## config.mk

```make
export PLATFORM = asap7
export DESIGN_NAME = mem_response_port
export DESIGN_NICKNAME = d
export VERILOG_FILES = /design/src/rtl/mem_pkg.sv /design/src/rtl/mem_sync_fifo.sv /design/src/rtl/mem_response_port.sv
export SDC_FILE = /design/constraint.sdc
export NUM_CORES = 1
export LEC_CHECK = 0
export BUFFER_PORTS_ARGS = -buffer_cell BUFx2_ASAP7_75t_R
export CORE_UTILIZATION = 45
export CORNER = WC
export DETAILED_ROUTE_END_ITERATION = 10
export PLACE_DENSITY_LB_ADDON = 0.1
export SLEW_MARGIN = 25
export SYNTH_ARGS = -nofsm -noshare
export SYNTH_HDL_FRONTEND = slang
export SYNTH_SLANG_ARGS = --single-unit
```

## constraint.sdc

```tcl
# times in ps, capacitances in fF
create_clock -name clk -period 540 [get_ports clk]
set_clock_uncertainty 5 [all_clocks]
set_input_delay 54 -clock clk [delete_from_list [all_inputs] [get_ports clk]]
set_output_delay 54 -clock clk [all_outputs]
set_load 1 [all_outputs]
```

## src/rtl/mem_pkg.sv

```systemverilog
// Shared types for the memory response port: FSM state encoding and the FIFO entry layout.
package mem_pkg;

   localparam int MEM_ID_W   = 2;
   localparam int MEM_DATA_W = 8;

   typedef enum logic [2:0] {
      IDLE  = 3'd0,
      REQ   = 3'd1,
      SEND  = 3'd2,
      ACK   = 3'd3,
      DRAIN = 3'd4
   } state_t;

   typedef struct packed {
      logic                  last;
      logic [MEM_DATA_W-1:0] data;
   } entry_t;

   localparam int ENTRY_W = $bits(entry_t);

endpackage

```

## src/rtl/mem_sync_fifo.sv

```systemverilog
// Single-clock FIFO with occupancy count and synchronous flush.
// Pushes while full and pops while empty are ignored; level counts 0..DEPTH.
module mem_sync_fifo #(
   parameter int DEPTH = 8,
   parameter int WIDTH = 9
) (
   input  logic                   clk,
   input  logic                   rst_n,
   input  logic                   push,
   input  logic                   pop,
   input  logic                   flush,
   input  logic [WIDTH-1:0]       din,
   output logic [WIDTH-1:0]       dout,
   output logic                   full,
   output logic                   empty,
   output logic [$clog2(DEPTH):0] level
);

   localparam int AW = $clog2(DEPTH);
   localparam int LW = AW + 1;
   localparam logic [LW-1:0] FULL_LVL = LW'(DEPTH);

   logic [WIDTH-1:0] mem [DEPTH];
   logic [AW-1:0]    wr_ptr;
   logic [AW-1:0]    rd_ptr;
   logic             do_push;
   logic             do_pop;

   assign full    = (level == FULL_LVL);
   assign empty   = (level == '0);
   assign do_push = push & ~full;
   assign do_pop  = pop & ~empty;
   assign dout    = mem[rd_ptr];

   always_ff @(posedge clk or negedge rst_n) begin
      if (!rst_n) begin
         wr_ptr <= '0;
         rd_ptr <= '0;
         level  <= '0;
      end else if (flush) begin
         wr_ptr <= '0;
         rd_ptr <= '0;
         level  <= '0;
      end else begin
         if (do_push) wr_ptr <= wr_ptr + AW'(1);
         if (do_pop)  rd_ptr <= rd_ptr + AW'(1);
         if (do_push && !do_pop)      level <= level + LW'(1);
         else if (do_pop && !do_push) level <= level - LW'(1);
      end
   end

   // Storage needs no reset: nothing is read until level says it was written.
   always_ff @(posedge clk) begin
      if (do_push) mem[wr_ptr] <= din;
   end

endmodule

```

## src/rtl/mem_response_port.sv

```systemverilog
// Response stage: buffers flash read bytes, wins the shared data bus, streams the burst and acks
// with the requester id. Define MEM_RESP_TIMEOUT_EN to add the grant-wait timeout and drain path.
//
// state | meaning
// IDLE  | nothing buffered, waiting for a byte
// REQ   | requesting data-bus ownership
// SEND  | bus owned, streaming FIFO head to requester
// ACK   | burst delivered, presenting completion id
// DRAIN | grant timed out, discarding rest of burst
module mem_response_port
   import mem_pkg::*;
#(
   parameter int DEPTH          = 8,
   parameter int TIMEOUT_CYCLES = 255
) (
   input  logic                   clk,
   input  logic                   rst_n,
   input  logic [MEM_DATA_W-1:0]  in_rx_data,
   input  logic                   in_rx_valid,
   input  logic                   in_rx_last,
   input  logic [MEM_ID_W-1:0]    in_dest_id,
   output logic                   out_rx_ready,
   output logic                   out_bus_req,
   input  logic                   in_bus_grant,
   output logic                   out_bus_valid,
   output logic [MEM_DATA_W-1:0]  out_bus_data,
   input  logic                   in_bus_ready,
   output logic                   out_ack_valid,
   output logic [MEM_ID_W-1:0]    out_ack_id,
   input  logic                   in_ack_ready,
   output logic [$clog2(DEPTH):0] out_level,
   output logic                   out_err
);

   state_t              state;
   state_t              state_nx;
   entry_t              fifo_din;
   entry_t              fifo_dout;
   logic                fifo_full;
   logic                fifo_empty;
   logic                push;
   logic                pop;
   logic                flush;
   logic                last_seen;
   logic                ack_done;
   logic [MEM_ID_W-1:0] id_q;

   assign fifo_din = {in_rx_last, in_rx_data};
   assign pop      = (state == SEND) & ~fifo_empty & in_bus_ready;

`ifdef MEM_RESP_TIMEOUT_EN
   localparam int TW = (TIMEOUT_CYCLES > 1) ? $clog2(TIMEOUT_CYCLES) : 1;
   localparam logic [TW-1:0] TO_LAST = TW'(TIMEOUT_CYCLES - 1);

   logic [TW-1:0] to_cnt;
   logic          timeout_hit;
   logic          err_q;

   // DRAIN accepts everything so the upstream FSM can finish its burst.
   assign out_rx_ready = (state == DRAIN) | (~fifo_full & ~last_seen);
   assign push         = in_rx_valid & out_rx_ready & (state != DRAIN);
   assign timeout_hit  = (state == REQ) & ~in_bus_grant & (to_cnt == TO_LAST);
   assign flush        = timeout_hit;
   assign out_err      = err_q;

   always_ff @(posedge clk or negedge rst_n) begin
      if (!rst_n) begin
         to_cnt <= '0;
         err_q  <= 1'b0;
      end else begin
         err_q <= timeout_hit;
         if (state != REQ)          to_cnt <= '0;
         else if (to_cnt != TO_LAST) to_cnt <= to_cnt + TW'(1);
      end
   end
`else
   logic unused_timeout;

   assign out_rx_ready   = ~fifo_full & ~last_seen;
   assign push           = in_rx_valid & out_rx_ready;
   assign flush          = 1'b0;
   assign out_err        = 1'b0;
   assign unused_timeout = (TIMEOUT_CYCLES != 0);
`endif

   mem_sync_fifo #(
      .DEPTH (DEPTH),
      .WIDTH (ENTRY_W)
   ) u_fifo (
      .clk   (clk),
      .rst_n (rst_n),
      .push  (push),
      .pop   (pop),
      .flush (flush),
      .din   (fifo_din),
      .dout  (fifo_dout),
      .full  (fifo_full),
      .empty (fifo_empty),
      .level (out_level)
   );

   always_ff @(posedge clk or negedge rst_n) begin
      if (!rst_n) begin
         state     <= IDLE;
         last_seen <= 1'b0;
         id_q      <= '0;
      end else begin
         state <= state_nx;
         if (ack_done || flush)      last_seen <= 1'b0;
         else if (push && in_rx_last) last_seen <= 1'b1;
         if (push && fifo_empty && !last_seen) id_q <= in_dest_id;
      end
   end

   always_comb begin
      state_nx      = state;
      out_bus_req   = 1'b0;
      out_bus_valid = 1'b0;
      out_ack_valid = 1'b0;
      ack_done      = 1'b0;
      case (state)
         IDLE: begin
            // Looking at push as well saves a cycle on the first byte.
            if (!fifo_empty || push) state_nx = REQ;
         end
         REQ: begin
            out_bus_req = 1'b1;
            if (in_bus_grant) state_nx = SEND;
`ifdef MEM_RESP_TIMEOUT_EN
            else if (timeout_hit)
               state_nx = (last_seen || (push && in_rx_last)) ? IDLE : DRAIN;
`endif
         end
         SEND: begin
            out_bus_req   = 1'b1;
            out_bus_valid = ~fifo_empty;
            if (pop && fifo_dout.last) state_nx = ACK;
         end
         ACK: begin
            out_ack_valid = 1'b1;
            if (in_ack_ready) begin
               ack_done = 1'b1;
               state_nx = IDLE;
            end
         end
`ifdef MEM_RESP_TIMEOUT_EN
         DRAIN: begin
            if (in_rx_valid && in_rx_last) state_nx = IDLE;
         end
`endif
         default: state_nx = IDLE;
      endcase
   end

   assign out_bus_data = out_bus_valid ? fifo_dout.data : '0;
   assign out_ack_id   = out_ack_valid ? id_q : '0;

endmodule
```

## asap7_excerpts/config.mk

```make
# Some lines of asap7/config.mk
# A value set with ?= is a default, which the design's own settings replace.
export DONT_USE_CELLS          = *x1p*_ASAP7* *xp*_ASAP7*
export DONT_USE_CELLS          += SDF* ICG*
export IO_PLACER_H             ?= M4
export IO_PLACER_V             ?= M5
export MIN_ROUTING_LAYER       ?= M2
export MIN_CLK_ROUTING_LAYER   ?= M4
export MAX_ROUTING_LAYER       ?= M7
```

## asap7_excerpts/tech.lef

```lef
# Some lines of asap7/lef/asap7_tech_1x_201209.lef
LAYER M1
  TYPE ROUTING ;
  DIRECTION VERTICAL ;
  PITCH 0.036 ;
  WIDTH 0.018 ;
END M1
LAYER M2
  TYPE ROUTING ;
  DIRECTION HORIZONTAL ;
  WIDTH 0.018 ;
  PITCH 0.045 0.036 ;
END M2
LAYER M3
  TYPE ROUTING ;
  DIRECTION VERTICAL ;
  PITCH 0.036 ;
  WIDTH 0.018 ;
END M3
LAYER M4
  TYPE ROUTING ;
  DIRECTION HORIZONTAL ;
  PITCH 0.048 ;
  WIDTH 0.024 ;
END M4
LAYER M5
  TYPE ROUTING ;
  DIRECTION VERTICAL ;
  PITCH 0.048 ;
  WIDTH 0.024 ;
END M5
LAYER M6
  TYPE ROUTING ;
  DIRECTION HORIZONTAL ;
  PITCH 0.064 ;
  WIDTH 0.032 ;
END M6
LAYER M7
  TYPE ROUTING ;
  DIRECTION VERTICAL ;
  PITCH 0.064 ;
  WIDTH 0.032 ;
  TYPE ROUTING ;
  DIRECTION VERTICAL ;
END M7
# Some lines of asap7/lef/asap7sc7p5t_28_R_1x_220121a.lef
SITE asap7sc7p5t
  CLASS CORE ;
  SIZE 0.054 BY 0.270 ;
END asap7sc7p5t
```

## asap7_excerpts/setRC.tcl

```tcl
# Some lines of asap7/setRC.tcl
# kohm/um and fF/um, for estimates until the routed wires are extracted.
set_layer_rc -layer M2 -resistance 4.62311E-02 -capacitance 1.84542E-01
set_layer_rc -layer M3 -resistance 3.63251E-02 -capacitance 1.53955E-01
set_layer_rc -layer M4 -resistance 2.03083E-02 -capacitance 1.89434E-01
set_layer_rc -layer M5 -resistance 1.93005E-02 -capacitance 1.71593E-01
set_layer_rc -layer M6 -resistance 1.18619E-02 -capacitance 1.76146E-01
set_layer_rc -layer M7 -resistance 1.25311E-02 -capacitance 1.47030E-01
set_wire_rc -signal -resistance 3.23151E-02 -capacitance 1.73323E-01
set_wire_rc -clock -resistance 5.13971E-02 -capacitance 1.44549E-01
```

## asap7_excerpts/cells.lib

```liberty
/* Parts of the Liberty data used for synthesis and timing (excerpt, values as in the source). It
   holds, for a selection of cell families, the type with the most total area after synthesis. It
   also covers part of the worst setup path after synthesis. Delay tables are given for some arcs of
   that path, cut to the rows and columns near its slews and loads. Of an arc's conditions, only
   those that set its delay on the path are kept. The other tables are samples, cut to their first
   index points. All files have the units and conditions of the first. Other cells, attributes and
   tables are omitted. */
/* asap7/lib/NLDM/asap7sc7p5t_AO_RVT_SS_nldm_211120.lib.gz */
library (asap7sc7p5t_AO_RVT_SS_nldm_211120) {
  delay_model : table_lookup;
  capacitive_load_unit (1,ff);
  leakage_power_unit : "1pW";
  time_unit : "1ps";
  voltage_unit : "1V";
  input_threshold_pct_fall : 50;
  input_threshold_pct_rise : 50;
  nom_temperature : 100;
  nom_voltage : 0.63;
  output_threshold_pct_fall : 50;
  output_threshold_pct_rise : 50;
  slew_lower_threshold_pct_fall : 10;
  slew_lower_threshold_pct_rise : 10;
  slew_upper_threshold_pct_fall : 90;
  slew_upper_threshold_pct_rise : 90;
  operating_conditions (PVT_0P63V_100C) {
    process : 1;
    temperature : 100;
    voltage : 0.63;
  }
  cell (AO21x1_ASAP7_75t_R) {
    area : 0.08748;
    leakage_power () {
      value : 1595.57;
    }
    pin (Y) {
      direction : output;
      function : "(A1 * A2) + (B)";
    }
    pin (A1) {
      direction : input;
      capacitance : 0.514506;
    }
    pin (A2) {
      direction : input;
      capacitance : 0.528252;
    }
    pin (B) {
      direction : input;
      capacitance : 0.529141;
    }
  }
}
/* asap7/lib/NLDM/asap7sc7p5t_INVBUF_RVT_SS_nldm_220122.lib.gz */
library (asap7sc7p5t_INVBUF_RVT_SS_nldm_211120) {
  lu_table_template (delay_template_7x7_x1) {
    variable_1 : input_net_transition;
    variable_2 : total_output_net_capacitance;
  }
  cell (BUFx2_ASAP7_75t_R) {
    area : 0.0729;
    pin (Y) {
      direction : output;
      function : "A";
      timing () {
        related_pin : "A";
        timing_sense : positive_unate;
        timing_type : combinational;
        cell_fall (delay_template_7x7_x1) {
          index_1 ("20, 40");
          index_2 ("2.88, 5.76");
          values ( \
            "37.607, 45.5072", \
            "44.6455, 52.5143" \
          );
        }
      }
    }
    pin (A) {
      direction : input;
      capacitance : 0.5065;
    }
  }
}
/* asap7/lib/NLDM/asap7sc7p5t_OA_RVT_SS_nldm_211120.lib.gz */
library (asap7sc7p5t_OA_RVT_SS_nldm_211120) {
  cell (OA211x2_ASAP7_75t_R) {
    area : 0.11664;
    leakage_power () {
      value : 2244.72;
    }
    pin (Y) {
      direction : output;
      function : "(A1 * B * C) + (A2 * B * C)";
    }
    pin (A1) {
      direction : input;
      capacitance : 0.452518;
    }
    pin (A2) {
      direction : input;
      capacitance : 0.481403;
    }
    pin (B) {
      direction : input;
      capacitance : 0.364942;
    }
    pin (C) {
      direction : input;
      capacitance : 0.375156;
    }
  }
}
/* asap7/lib/NLDM/asap7sc7p5t_SEQ_RVT_SS_nldm_220123.lib */
library (asap7sc7p5t_SEQ_RVT_SS_nldm_220123) {
  lu_table_template (delay_template_7x7) {
    variable_1 : input_net_transition;
    variable_2 : total_output_net_capacitance;
  }
  power_lut_template (passive_power_template_7x1) {
    variable_1 : input_transition_time;
  }
  cell (DFFASRHQNx1_ASAP7_75t_R) {
    area : 0.37908;
    pin (QN) {
      direction : output;
      function : "IQN";
      timing () {
        related_pin : "CLK";
        timing_sense : non_unate;
        timing_type : rising_edge;
        cell_fall (delay_template_7x7) {
          index_1 ("5, 10, 20");
          index_2 ("1.44, 2.88, 5.76");
          values ( \
            "89.6984, 103.894, 124.444", \
            "91.5516, 105.75, 126.286", \
            "95.2297, 109.433, 129.978" \
          );
        }
      }
    }
    pin (CLK) {
      direction : input;
      capacitance : 0.433982;
    }
    pin (D) {
      direction : input;
      capacitance : 0.527811;
    }
    pin (RESETN) {
      direction : input;
      capacitance : 0.704025;
    }
    pin (SETN) {
      direction : input;
      capacitance : 1.02641;
    }
    ff (IQN,IQNN) {
      clear : "!SETN";
      clocked_on : "CLK";
      next_state : "!D";
      preset : "!RESETN";
    }
  }
  cell (DFFHQNx1_ASAP7_75t_R) {
    area : 0.2916;
    leakage_power () {
      value : 3148.24;
    }
    pin (QN) {
      direction : output;
      function : "IQN";
    }
    pin (CLK) {
      direction : input;
      capacitance : 0.446638;
      internal_power () {
        when : "(!D * !QN)";
        fall_power (passive_power_template_7x1) {
          index_1 ("5, 10, 20");
          values ( \
            "0.451302, 0.449199, 0.445102" \
          );
        }
      }
    }
    pin (D) {
      direction : input;
      capacitance : 0.524726;
    }
    ff (IQN,IQNN) {
      clocked_on : "CLK";
      next_state : "!D";
    }
  }
}
/* asap7/lib/NLDM/asap7sc7p5t_SIMPLE_RVT_SS_nldm_211120.lib.gz */
library (asap7sc7p5t_SIMPLE_RVT_SS_nldm_211120) {
  lu_table_template (delay_template_7x7_x1) {
    variable_1 : input_net_transition;
    variable_2 : total_output_net_capacitance;
  }
  power_lut_template (power_template_7x7_x1) {
    variable_1 : input_transition_time;
    variable_2 : total_output_net_capacitance;
  }
  cell (AND4x2_ASAP7_75t_R) {
    area : 0.11664;
    pin (Y) {
      direction : output;
      function : "(A * B * C * D)";
      timing () {
        related_pin : "D";
        timing_sense : positive_unate;
        timing_type : combinational;
        cell_fall (delay_template_7x7_x1) {
          index_1 ("20, 40, 80, 160");
          index_2 ("1.44, 2.88");
          values ( \
            "32.4683, 37.0086", \
            "39.7877, 44.2925", \
            "51.1749, 55.9414", \
            "65.826, 71.0358" \
          );
        }
      }
    }
    pin (A) {
      direction : input;
      capacitance : 0.551918;
    }
    pin (B) {
      direction : input;
      capacitance : 0.510145;
    }
    pin (C) {
      direction : input;
      capacitance : 0.506516;
    }
    pin (D) {
      direction : input;
      capacitance : 0.524189;
    }
  }
  cell (FAx1_ASAP7_75t_R) {
    area : 0.20412;
    pin (CON) {
      direction : output;
      function : "(!A * !B) + (!A * !CI) + (!B * !CI)";
      timing () {
        related_pin : "CI";
        timing_sense : negative_unate;
        timing_type : combinational;
        when : "(A * !B)";
        cell_fall (delay_template_7x7_x1) {
          index_1 ("10, 20, 40, 80");
          index_2 ("0.72, 1.44, 2.88");
          values ( \
            "21.6189, 28.1491, 41.0496", \
            "24.8813, 31.3667, 44.2687", \
            "31.6799, 38.2585, 50.8605", \
            "41.8858, 50.4605, 65.0699" \
          );
        }
      }
    }
    pin (SN) {
      direction : output;
      function : "(A * B * !CI) + (A * !B * CI) + (!A * B * CI) + (!A * !B * !CI)";
    }
    pin (A) {
      direction : input;
      capacitance : 1.68142;
    }
    pin (B) {
      direction : input;
      capacitance : 1.83977;
    }
    pin (CI) {
      direction : input;
      capacitance : 1.3961;
    }
  }
  cell (NAND2x1_ASAP7_75t_R) {
    area : 0.08748;
    leakage_power () {
      value : 1019.9;
    }
    pin (Y) {
      direction : output;
      function : "(!A) + (!B)";
      timing () {
        related_pin : "B";
        timing_sense : negative_unate;
        timing_type : combinational;
        cell_rise (delay_template_7x7_x1) {
          index_1 ("10, 20, 40");
          index_2 ("0.72, 1.44");
          values ( \
            "13.9611, 18.9133", \
            "17.548, 22.3197", \
            "23.1055, 29.3877" \
          );
        }
      }
      internal_power () {
        related_pin : "B";
        rise_power (power_template_7x7_x1) {
          index_1 ("5, 10, 20");
          index_2 ("0.72, 1.44");
          values ( \
            "0.154834, 0.159677", \
            "0.148475, 0.154539", \
            "0.143537, 0.146808" \
          );
        }
      }
    }
    pin (A) {
      direction : input;
      capacitance : 0.924899;
    }
    pin (B) {
      direction : input;
      capacitance : 0.924444;
    }
  }
  cell (NOR2x1_ASAP7_75t_R) {
    area : 0.08748;
    leakage_power () {
      value : 1352.53;
    }
    pin (Y) {
      direction : output;
      function : "(!A * !B)";
    }
    pin (A) {
      direction : input;
      capacitance : 0.940205;
    }
    pin (B) {
      direction : input;
      capacitance : 0.955654;
    }
  }
  cell (OR4x1_ASAP7_75t_R) {
    area : 0.10206;
    pin (Y) {
      direction : output;
      function : "(A) + (B) + (C) + (D)";
      timing () {
        related_pin : "D";
        timing_sense : positive_unate;
        timing_type : combinational;
        cell_fall (delay_template_7x7_x1) {
          index_1 ("20, 40, 80");
          index_2 ("0.72, 1.44");
          values ( \
            "59.705, 66.0229", \
            "62.8918, 69.2171", \
            "68.3739, 74.7798" \
          );
        }
      }
    }
    pin (A) {
      direction : input;
      capacitance : 0.553988;
    }
    pin (B) {
      direction : input;
      capacitance : 0.50988;
    }
    pin (C) {
      direction : input;
      capacitance : 0.505853;
    }
    pin (D) {
      direction : input;
      capacitance : 0.524946;
    }
  }
  cell (XNOR2x2_ASAP7_75t_R) {
    area : 0.16038;
    pin (Y) {
      direction : output;
      function : "(A * B) + (!A * !B)";
      timing () {
        related_pin : "B";
        timing_sense : negative_unate;
        timing_type : combinational;
        when : "!A";
        cell_rise (delay_template_7x7_x1) {
          index_1 ("10, 20");
          index_2 ("1.44, 2.88");
          values ( \
            "43.8185, 49.056", \
            "46.7809, 52.0103" \
          );
        }
      }
    }
    pin (A) {
      direction : input;
      capacitance : 0.902191;
    }
    pin (B) {
      direction : input;
      capacitance : 0.858791;
    }
  }
}
```

* Use of the excerpt's cells after synthesis
** Instances and area
- DFFHQNx1 :: count 72, total area 20.995 sq um
- NAND2x1 :: count 66, total area 5.774 sq um
- DFFASRHQNx1 :: count 15, total area 5.686 sq um
- NOR2x1 :: count 51, total area 4.461 sq um
- OA211x2 :: count 37, total area 4.316 sq um
- AO21x1 :: count 44, total area 3.849 sq um
- BUFx2 :: count 16, total area 1.166 sq um
- XNOR2x2 :: count 7, total area 1.123 sq um
- AND4x2 :: count 6, total area 0.700 sq um
- OR4x1 :: count 4, total area 0.408 sq um
- FAx1 :: count 1, total area 0.204 sq um
- other types (22) :: count 156, total area 14.697 sq um
- total :: count 475, total area 63.379 sq um

* Slew, load and delay along the worst setup path after synthesis
OpenSTA, ideal clock, no wires.
** Launch
- Path kind :: register to register
- Clock arrival at the launching flip-flop :: 0.0 ps
** Arc by arc
- DFFASRHQNx1 :: arc CLK->QN, edges rise->fall, input transition 0.0 ps, fanout 5, load 3.50 fF, arc delay 106.5 ps
- AND4x2 :: arc D->Y, edges fall->fall, input transition 65.9 ps, fanout 4, load 2.69 fF, arc delay 51.2 ps
- OR4x1 :: arc D->Y, edges fall->fall, input transition 21.4 ps, fanout 1, load 0.51 fF, arc delay 58.1 ps
- BUFx2 :: arc A->Y, edges fall->fall, input transition 20.3 ps, fanout 7, load 4.97 fF, arc delay 43.5 ps
- NAND2x1 :: arc B->Y, edges fall->rise, input transition 31.8 ps, fanout 1, load 1.39 fF, arc delay 26.1 ps
- FAx1 :: arc CI->CON, edges rise->fall, input transition 31.0 ps, fanout 2, load 1.44 fF, arc delay 35.2 ps
- AND4x1 :: arc B->Y, edges fall->fall, input transition 51.9 ps, fanout 2, load 1.65 fF, arc delay 41.1 ps
- AO21x1 :: arc B->Y, edges fall->fall, input transition 22.2 ps, fanout 1, load 0.77 fF, arc delay 35.8 ps
- XNOR2x2 :: arc B->Y, edges fall->rise, input transition 16.1 ps, fanout 1, load 0.53 fF, arc delay 42.3 ps
** At the end point
- Arrival :: 439.7 ps
- Data required time :: 500.4 ps
- Setup slack :: 60.8 ps

==> impl_metrics.yaml <==
logic_synthesis:
  synthCells: 475
  ys_seq_area_frac: 0.421
  syn-cell-area_um2: 63.4
  ys_ff_latch: 87
  synth_top_area_share: 0.331
  yosys.area.top_type: "DFFHQNx1"
  ys_types: 33
  synthTopCellsByArea: "DFFHQNx1 (33%), NAND2x1 (9.1%), DFFASRHQNx1 (9.0%)"
  postSynthAreaPerCell_um2: 0.133
  yosys_warnings: 1
layout:
  register_area_um2: 26.7
  final_area_um2: 67.8
  multi_input_area_um2: 29.5
  fin_nets: 541
  drive_gt1_frac: 0.323
  antenna_cells: 0
  final_common_cell: "DFFHQNx1"
  syn_to_final_growth_pct: 6.95
  stdcell_count: 613
  most-common-layout-cells: "DFFHQNx1 (72), NAND2x1 (66), BUFx2 (56), NOR2x1 (51), INVx1 (50)"
  fill_cells: 735
job:
  maxCapViolCount: 0
pwr:
  power_switching_mw: 0.284
  pwr-share-clk: 0.109
  pwr-share-seq: 0.420
  p_per_area_nw_per_um2: 12400
  leakagePower_nw: 672
  sw_frac_of_total: 0.337
  p_comb_frac: 0.471
  max-vdd-ir-drop_uv: 3790
  power_mw: 0.843
  p_int_mw: 0.558
setup_path:
  worstPathRequired_ps: 481
  worstRegToRegCells: 7
  worst-setup-path-type: "register to output pin"
  cp_data_arrival_time_ps: 455
  reg2reg_setup_slack_ps: 53
  critPathMaxStageDelay_ps: 92
  worstSetupEndpointType: "output pin"
  critPathMaxFanout: 75
  cp_slowest_cell: "DFFASRHQNx1"
  path_cells: "BUFx12 > NAND2x1 > OA211x2 > OR3x1 > AND3x1 > BUFx2"
  start_kind: "register"
sta:
  holdWs_ps: 10.0
  layout_worst_path_cycle_share: 0.951
  final.min_clock_period_ps: 514
  fin_tns_setup_ps: 0
  report.final.slew_viol_count: 0
  setup_viol: 0
  worst_slew_pin_slew_ps: 160
  slew_headroom: 0.498
  fmax_mhz: 1950
  rsz0062_at_grt: "no"
  hold_viol_final: 0
routing:
  drt-total-wl_um: 1150
  post_drt_via_cell_ratio: 6.53
  ant_nets: 0
  first_iter_violations: 118
  dr.pass1.iters: 3
  vias: 4000
  drc_errors: 0
  routedWlPerCell_um: 1.87
clock_tree:
  cts-root-buf: "BUFx4"
  cts_tree: "done"
  clk_latency_ps: 93
  cts.path.max_buffers: 2
  htreeDepth: 3
  clock_sinks: 87
  clk_pin_slew_ps: 38
  numCtsBuffers: 9
  cts_setup_buffers: 0
placement:
  io_buffer_count: 34
  placedCellCount: 581
  placed_area_um2: 64.6
  detailed_place_hpwl_um: 694
  routabilityCongestion: 0.536
grt:
  grt_pass1_vias: 3641
  overflow: 0
  grt_start_max_net_pins: 76
  grtUsageTotal: 0.0765
  grt_pass1_wl_um: 1850
die:
  ios: 36
  dieWidth_um: 13.9
  start_util: 0.462
  core_um2: 137
  die_h_um: 13.9
  dieArea_um2: 192
  row_count: 43
min_path:
  hold_depth: 3
  hold_path_class: "primary input to register"
run_status:
  status: "completed"
power groups by stage:
stage	clock, mW	combinational (mW)	sequential (mW)
2_1_floorplan	0	0.361	0.351
3_3_place_gp	0	0.393	0.359
3_5_place_dp	0	0.394	0.359
4_1_cts	0.0933	0.399	0.353
5_1_grt	0.0979	0.422	0.359
6_report	0.0918	0.397	0.354
what timing repair did:
item                                   in CTS  in global routing
endpoints found under the hold margin      67                 16
hold buffers                               15                  2
setup endpoints to repair                   7                  8
resized for setup                           1                  5
cells by family (layout without fill, tap and decap cells):
| logic type | Yosys count | in the layout | synth area share |
|---|---|---|---|
| adder cells (fa/ha/maj) | 1 | 1 | 0.00322 |
| AO/OA/AOI/OAI | 122 | 122 | 0.197 |
| XOR/XNOR | 9 | 9 | 0.0228 |
| AND/OR/NAND/NOR | 168 | 168 | 0.240 |
| flip-flops | 87 | 87 | 0.421 |
| buffers and inverters | 86 | 124 | 0.114 |
| other | 2 | 16 | 0.00138 |
critical path: cells and delay by family (launching register included):
| family | cells | cell delay (ps) |
|---|---|---|
| buffers and inverters | 2 | 101 |
| and+or+nand+nor | 3 | 95 |
| DFF | 1 | 92 |
| AOI/OAI and AO/OA | 1 | 57 |
cell type report:
| type | count | area share |
|---|---|---|
| Multi-Input combinational cell | 300 | 0.435 |
| Tap cell | 86 | 0.0370 |
| Inverter | 51 | 0.0333 |
| Clock inverter | 3 | 0.00280 |
| Sequential cell | 87 | 0.394 |
| Clock buffer | 12 | 0.0226 |
| Timing Repair Buffer | 58 | 0.0650 |
| Tie cell | 16 | 0.0103 |
worst paths after layout:
check / from / to
setup reg to reg: u_fifo.level[2] / u_fifo.level[3]
min in group asynchronous: rst_n / state[0]
hold reg to reg: last_seen / last_seen
setup / recovery: u_fifo.rd_ptr[0] / out_bus_data[1]
max in group asynchronous: rst_n / u_fifo.wr_ptr[2]
hold / removal: in_dest_id[1] / id_q[1]
stage by stage:
| stage | util | worst slack, ps |
|---|---|---|
| 2_1_floorplan | - | 60.8 |
| 3_3_place_gp | 0.470 | 64.7 |
| 3_5_place_dp | 0.470 | 53.4 |
| 4_1_cts | 0.491 | 2.44 |
| 5_1_grt | 0.494 | 1.18 |
| 6_report | 0.494 | 26.2 |
sequential cells by signal, summed over array words and instances, names as in the netlist:
name / flops
u_fifo.mem: 72
id_q: 2
u_fifo.level: 4
state: 2
last_seen: 1
u_fifo.wr_ptr: 3
u_fifo.rd_ptr: 3
layer usage:
metal / track usage / vias up / wire length, um
M7: 0 / - / 0
M4: 0.0191 / 21 / 76
M6: 0 / 0 / 0
M1: - / 1632 / -
M2: 0.185 / 2187 / 512
M3: 0.144 / 160 / 532
M5: 0.0272 / 0 / 26
synthesized netlist by cell type:
cell type	n
AND4x1	2
AO21x2	5
XOR2x2	2
AO21x1	44
TIEHIx1	1
DFFASRHQNx1	15
OAI21x1	1
BUFx2	16
BUFx12f	11
OR4x1	4
NAND2x2	3
INVx2	1
OR3x1	20
INVx1	50
OAI22x1	1
OA21x2	29
AND4x2	6
OA211x2	37
AOI22x1	1
AND3x2	1
TIELOx1	1
NOR2x1	51
AND2x2	4
DFFHQNx1	72
XNOR2x2	7
BUFx3	4
BUFx6f	4
FAx1	1
OR2x2	1
NAND2x1	66
AOI21x1	4
AND3x1	9
NOR3x1	1
Power figures use the tool's default switching activity.
